[config.mk]
export PLATFORM = ihp-sg13g2
export DESIGN_NAME = mux_nto1_pipe_flat
export DESIGN_NICKNAME = d
export VERILOG_FILES = /design/src/rtl/mux_nto1_pipe_if.sv /design/src/rtl/mux_nto1_pipe.sv /design/src/flat_wrapper.sv
export SDC_FILE = /design/constraint.sdc
export NUM_CORES = 1
export LEC_CHECK = 0
export ABC_AREA = 1
export ABC_CLOCK_PERIOD_IN_PS = 2100
export BUFFER_PORTS_ARGS = -buffer_cell sg13g2_buf_2
export CAP_MARGIN = 5
export CORE_UTILIZATION = 57
export DETAILED_ROUTE_END_ITERATION = 12
export GPL_TIMING_DRIVEN = 1
export PLACE_DENSITY = 0.93
export SYNTH_ARGS = -nofsm -noshare
export SYNTH_HDL_FRONTEND = slang
export SYNTH_SLANG_ARGS = --single-unit
[constraint.sdc]
create_clock -name clk -period 2.1 [get_ports clk]
set_input_delay 0.21 -clock clk [delete_from_list [all_inputs] [get_ports clk]]
set_output_delay 0.21 -clock clk [all_outputs]
set_load 0.02 [all_outputs]
[src/rtl/mux_nto1_pipe_if.sv]
// Valid/ready bus for mux_nto1_pipe: upstream select request in, registered result out.
// master drives the request side and accepts results; slave is the mux itself.
interface mux_nto1_pipe_if #(
    parameter int unsigned WIDTH  = 32,
    parameter int unsigned NUM_IN = 4,
    parameter int unsigned SEL_W  = 2
);
    logic [WIDTH*NUM_IN-1:0] din;
    logic [SEL_W-1:0]        sel;
    logic                    in_valid;
    logic                    in_ready;
    logic [WIDTH-1:0]        dout;
    logic [SEL_W-1:0]        sel_out;
    logic                    out_valid;
    logic                    out_ready;
    logic                    sel_err;

    modport master (
        output din, sel, in_valid, out_ready,
        input  in_ready, dout, sel_out, out_valid, sel_err
    );

    modport slave (
        input  din, sel, in_valid, out_ready,
        output in_ready, dout, sel_out, out_valid, sel_err
    );
endinterface

[src/rtl/mux_nto1_pipe.sv]
// Registered N-to-1 mux with valid/ready on both sides and a skid entry for back-pressure.
// Optional MUX_SEL_RANGE_CHECK_EN: out-of-range sel yields data 0 and raises sel_err.
module mux_nto1_pipe #(
    parameter int unsigned WIDTH  = 32,
    parameter int unsigned NUM_IN = 4,
    parameter int unsigned SEL_W  = 2
) (
    input logic             clk,
    input logic             rst_n,
    mux_nto1_pipe_if.slave  bus
);
    logic             main_valid_q, main_valid_d;
    logic [WIDTH-1:0] main_data_q, main_data_d;
    logic [SEL_W-1:0] main_sel_q, main_sel_d;
    logic             skid_valid_q, skid_valid_d;
    logic [WIDTH-1:0] skid_data_q, skid_data_d;
    logic [SEL_W-1:0] skid_sel_q, skid_sel_d;
    logic [WIDTH-1:0] new_data;
    logic             xfer_in, xfer_out;
`ifdef MUX_SEL_RANGE_CHECK_EN
    logic             main_err_q, main_err_d;
    logic             skid_err_q, skid_err_d;
    logic             new_err;
`endif

    assign bus.in_ready  = !skid_valid_q;
    assign bus.out_valid = main_valid_q;
    assign bus.dout      = main_data_q;
    assign bus.sel_out   = main_sel_q;
`ifdef MUX_SEL_RANGE_CHECK_EN
    assign bus.sel_err   = main_err_q;
`else
    assign bus.sel_err   = 1'b0;
`endif

    assign xfer_in  = bus.in_valid && !skid_valid_q;
    assign xfer_out = main_valid_q && bus.out_ready;

    // Input 0 is the fallback, so an unmatched sel never indexes past din.
    always_comb begin
        new_data = bus.din[WIDTH-1:0];
        for (int unsigned k = 1; k < NUM_IN; k++) begin
            if (bus.sel == SEL_W'(k)) begin
                new_data = bus.din[k*WIDTH +: WIDTH];
            end
        end
`ifdef MUX_SEL_RANGE_CHECK_EN
        new_err = (32'(bus.sel) >= NUM_IN);
        if (new_err) begin
            new_data = '0;
        end
`endif
    end

    always_comb begin
        main_valid_d = main_valid_q;
        main_data_d  = main_data_q;
        main_sel_d   = main_sel_q;
        skid_valid_d = skid_valid_q;
        skid_data_d  = skid_data_q;
        skid_sel_d   = skid_sel_q;
`ifdef MUX_SEL_RANGE_CHECK_EN
        main_err_d   = main_err_q;
        skid_err_d   = skid_err_q;
`endif
        if (!main_valid_q || (xfer_out && !skid_valid_q)) begin
            main_valid_d = xfer_in;
            if (xfer_in) begin
                main_data_d = new_data;
                main_sel_d  = bus.sel;
`ifdef MUX_SEL_RANGE_CHECK_EN
                main_err_d  = new_err;
`endif
            end
        end else if (xfer_out) begin
            // Skid is full here, so in_ready was low and nothing enters this cycle.
            main_data_d  = skid_data_q;
            main_sel_d   = skid_sel_q;
            skid_valid_d = 1'b0;
`ifdef MUX_SEL_RANGE_CHECK_EN
            main_err_d   = skid_err_q;
`endif
        end else if (xfer_in) begin
            skid_valid_d = 1'b1;
            skid_data_d  = new_data;
            skid_sel_d   = bus.sel;
`ifdef MUX_SEL_RANGE_CHECK_EN
            skid_err_d   = new_err;
`endif
        end
    end

    always_ff @(posedge clk or negedge rst_n) begin
        if (!rst_n) begin
            main_valid_q <= 1'b0;
            main_data_q  <= '0;
            main_sel_q   <= '0;
            skid_valid_q <= 1'b0;
            skid_data_q  <= '0;
            skid_sel_q   <= '0;
        end else begin
            main_valid_q <= main_valid_d;
            main_data_q  <= main_data_d;
            main_sel_q   <= main_sel_d;
            skid_valid_q <= skid_valid_d;
            skid_data_q  <= skid_data_d;
            skid_sel_q   <= skid_sel_d;
        end
    end

`ifdef MUX_SEL_RANGE_CHECK_EN
    always_ff @(posedge clk or negedge rst_n) begin
        if (!rst_n) begin
            main_err_q <= 1'b0;
            skid_err_q <= 1'b0;
        end else begin
            main_err_q <= main_err_d;
            skid_err_q <= skid_err_d;
        end
    end
`endif
endmodule

[src/flat_wrapper.sv]
// flat-port wrapper written by rule: the top's interface ports become plain ports
module mux_nto1_pipe_flat 
#(
    parameter int unsigned WIDTH  = 32,
    parameter int unsigned NUM_IN = 4,
    parameter int unsigned SEL_W  = 2
)
  (clk, rst_n, bus_din, bus_sel, bus_in_valid, bus_out_ready, bus_in_ready, bus_dout, bus_sel_out, bus_out_valid, bus_sel_err);
  mux_nto1_pipe_if #(.WIDTH(WIDTH), .NUM_IN(NUM_IN), .SEL_W(SEL_W)) bus_i ();
  input logic clk;
  input logic rst_n;
  input wire logic [$bits(bus_i.din)-1:0] bus_din;
  input wire logic [$bits(bus_i.sel)-1:0] bus_sel;
  input wire logic [$bits(bus_i.in_valid)-1:0] bus_in_valid;
  input wire logic [$bits(bus_i.out_ready)-1:0] bus_out_ready;
  output wire logic [$bits(bus_i.in_ready)-1:0] bus_in_ready;
  output wire logic [$bits(bus_i.dout)-1:0] bus_dout;
  output wire logic [$bits(bus_i.sel_out)-1:0] bus_sel_out;
  output wire logic [$bits(bus_i.out_valid)-1:0] bus_out_valid;
  output wire logic [$bits(bus_i.sel_err)-1:0] bus_sel_err;
  assign bus_i.din = bus_din;
  assign bus_i.sel = bus_sel;
  assign bus_i.in_valid = bus_in_valid;
  assign bus_i.out_ready = bus_out_ready;
  assign bus_in_ready = bus_i.in_ready;
  assign bus_dout = bus_i.dout;
  assign bus_sel_out = bus_i.sel_out;
  assign bus_out_valid = bus_i.out_valid;
  assign bus_sel_err = bus_i.sel_err;
  mux_nto1_pipe #(.WIDTH(WIDTH), .NUM_IN(NUM_IN), .SEL_W(SEL_W)) u_core (.clk(clk), .rst_n(rst_n), .bus(bus_i));
endmodule
==> metrics.md <==
| Metric | Value |
|---|---|
| Status | `complete, but fails checks` |
| Violated checks | `max-fanout violations` |
| Worst path buffer plus inverter count | `4` |
| RePlAce Congestion | `0.612` |
| Drt first pass iters | `4` |
| Die height | `156 um` |
| Io pins | `171` |
| TritonCTS clock tree | `done` |
| Post-CTS setup buffer count | `0` |
| Xor/xnor cell area share of the yosys netlist | `0.173%` |
| Max Freq | `664 MHz` |
| Area post-placement | `0.00989 mm2` |
| Slew @ Worst Pin | `0.351 ns` |
| Clock tree sinks | `70` |
| Hold buffers post-CTS | `0` |
| Core area | `0.0142 mm2` |
| Sw Ratio | `29.8%` |
| Critical Path AT | `1.72 ns` |
| Share of layout cells above drive strength 1 | `34.3%` |
| Syn nets | `757` |
| Critical Path Start Type | `flop` |
| Initial Util | `59.3%` |
| Drt wl/cell | `23.5 um` |
| Top_reg_cell synth | `dfrbpq_1` |
| Placed Instances | `819` |
| Fin nets | `972` |
| DRT antenna net count | `0` |
| Final setup vio count | `0` |
| Wirelength, routed | `19900 um` |
| Post-route minimum period | `1.51 ns` |
| Final non-filler cell total | `846` |
| Slew Limit Fails | `0` |
| Net Sw Power | `1.70 mW` |
| GRT Util Overall | `11.0%` |
| Leak Pwr | `309 nW` |
| Clock slew at reported path FFs | `0.03 ns` |
| Max-fanout violation count | `1` |
| Max_slew headroom | `86.0%` |
| Clock power frac | `16.8%` |
| Largest net degree at the start of global routing | `17` |
| CP delay by family, top | `buffers and inverters` |
| Internal | `4.01 mW` |
| Number of gates resized after CTS | `0` |
| Cell area power density | `552 mW/mm2` |
| Largest family of logic cells by synthesized area | `simple AND/OR/NAND/NOR gates` |
| Mapped Area | `0.00840 mm2` |
| # DRC | `0` |
| Critical path cell sequence | `o21ai_1 -> buf_1 -> buf_1 -> buf_1 -> buf_1 -> nor2_1 -> nor2_2 -> nand2_1 -> nand2_1` |
| Post-DP HPWL | `16200 um` |
| Via/cell ratio | `5.58` |
| Worst Skew | `0.00405 ns` |
| Total vias in the final route | `4721` |
| Vias in the first global route | `4775` |
| Sequential cell area fraction in the yosys report | `40.8%` |
| Final hold vios | `0` |
| Global-route wire length before repair | `30800 um` |
| Clock root cell | `buf_4` |
| Global route overflow | `0` |
| Mapped Avg Cell Area | `13.5 um2` |
| Synth area leaders | `dfrbpq_1 (41%), nand2_1 (12%), nor2_1 (11%)` |
| DR WL Metal3 | `8320 um` |
| Maximum root-to-sink buffer count | `2` |
| Combinational fraction of design power | `32.1%` |
| CP endpoint kind | `flop` |
| Yosys warns | `1` |
| Metal2 WL | `10800 um` |
| Worst setup path class | `reg2reg` |
| Post-route design area | `0.0103 mm2` |
| Mux contribution to synthesized area | `0%` |
| Cells after Synth | `623` |
| Die W | `156 um` |
| Area fraction of the dominant cell type after synthesis | `40.8%` |
| WP data required | `2.31 ns` |
| Final TNS setup | `0 ns` |
| Diode count | `0` |
| Inserted Clock Buffers | `17` |
| Simple-gate share of the synthesized area | `43.8%` |
| Initial drt markers | `302` |
| RSZ-0062 raised after global routing | `false` |
| Min-delay worst type | `in2reg` |
| Top post-synthesis cells by count | `nand2_1 (139), nor2_1 (133), dfrbpq_1 (70)` |
| Flop pwr share | `51.1%` |
| Taps Inserted | `0` |
| Number of port buffers | `169` |
| Complex-gate fraction of the synthesized area | `7.91%` |
| Die footprint | `0.0245 mm2` |
| CP max stage cell | `o21ai_1` |
| Worst-Skew Late Latency | `0.33 ns` |
| Row cnt | `31` |
| Synth-to-Final Area Change | `23.1%` |
| Wire length on Metal4 | `714 um` |
| H-tree levels | `4` |
| Yosys cell types | `24` |
| Yosys top cell by area | `dfrbpq_1` |
| CP most frequent cell | `buf_1` |
| Max cap viols | `0` |
| Count leader, synth | `nand2_1` |
| Maximum fanout along the worst path | `8` |
| Max stage delay on crit path | `0.26 ns` |
| Yosys reg bits | `70` |
| Fin Hold WS | `0.0644 ns` |
| Total power | `5.71 mW` |
| Fin crit share | `71.7%` |
| Initial antenna violation count | `0` |
| Maximum VDD drop | `0.00997 V` |
placed cells by master, fill, tap and decap left out, drive strengths merged:
cell type,instances
buf,252
nand2,173
nor2,161
dfrbpq,70
a21oi,66
nand3,32
and2,31
nand2b,31
inv,19
o21ai,6
xnor2,1
nor2b,1
nor3,1
a22oi,1
tielo,1
sequential cells by signal, summed over array words and instances (netlist names):
signal and cells:
u_core.bus.dout 32, u_core.skid_data_q 32, u_core.bus.sel_out 2, u_core.bus.out_valid 1, u_core.skid_sel_q 2, u_core.skid_valid_q 1
kinds of logic after synthesis:
logic type,after synthesis
other,1
DFF,70
xor gates and xnor gates,1
and+or+nand+nor,430
AOI/OAI and AO/OA,73
buffers and inverters,48
power groups by stage:
stage | combinational, mW | sequential, mW | clock [mW]
global placement | 1.74 | 2.91 | 0
global route | 2.05 | 2.97 | 1.03
CTS | 1.84 | 2.92 | 0.974
finish | 1.83 | 2.92 | 0.958
detailed placement | 1.82 | 2.93 | 0
floorplan | 1.16 | 3.05 | 0
metal layers:
metal / vias to the layer above / GRT usage, % / share of wire, %
Metal5: - / 0 / 0.030
Metal4: 2 / 0.429 / 3.6
Metal3: 127 / 16.6 / 42
Metal2: 2146 / 28.4 / 54
Metal1: 2446 / - / -
final cells by class:
class | count | area (um2)
multi-input cells | 504 | 4360
fillers | 700 | 3840
flip-flops and latches | 70 | 3430
repair buffers | 235 | 2020
clock buffers | 17 | 392
inverters | 9 | 68.9
clock inverters | 10 | 54.4
tie cells | 1 | 7.26
metrics by stage:
stage          util, %  setup slack [ns]
2_1_floorplan        -              1.13
3_3_place_gp      69.8             0.555
3_5_place_dp      69.8             0.497
4_1_cts           72.9             0.596
5_1_grt           72.9             0.445
6_report          72.9             0.594
path summary, 6_finish.rpt:
check | cells past startpoint | end | slack, ns | from
setup / recovery | 9 | u_core.bus.dout[20] | 0.59 | u_core.skid_valid_q
hold / removal | 2 | u_core.skid_valid_q | 0.06 | bus_out_ready
setup reg to reg | 9 | u_core.bus.dout[20] | 0.59 | u_core.skid_valid_q
hold reg to reg | 2 | u_core.bus.dout[0] | 0.29 | u_core.bus.dout[0]
max in group asynchronous | 4 | u_core.bus.dout[18] | 1.38 | rst_n
min in group asynchronous | 1 | u_core.bus.dout[8] | 0.10 | rst_n
No activity file was read; power rests on OpenSTA's default activity.
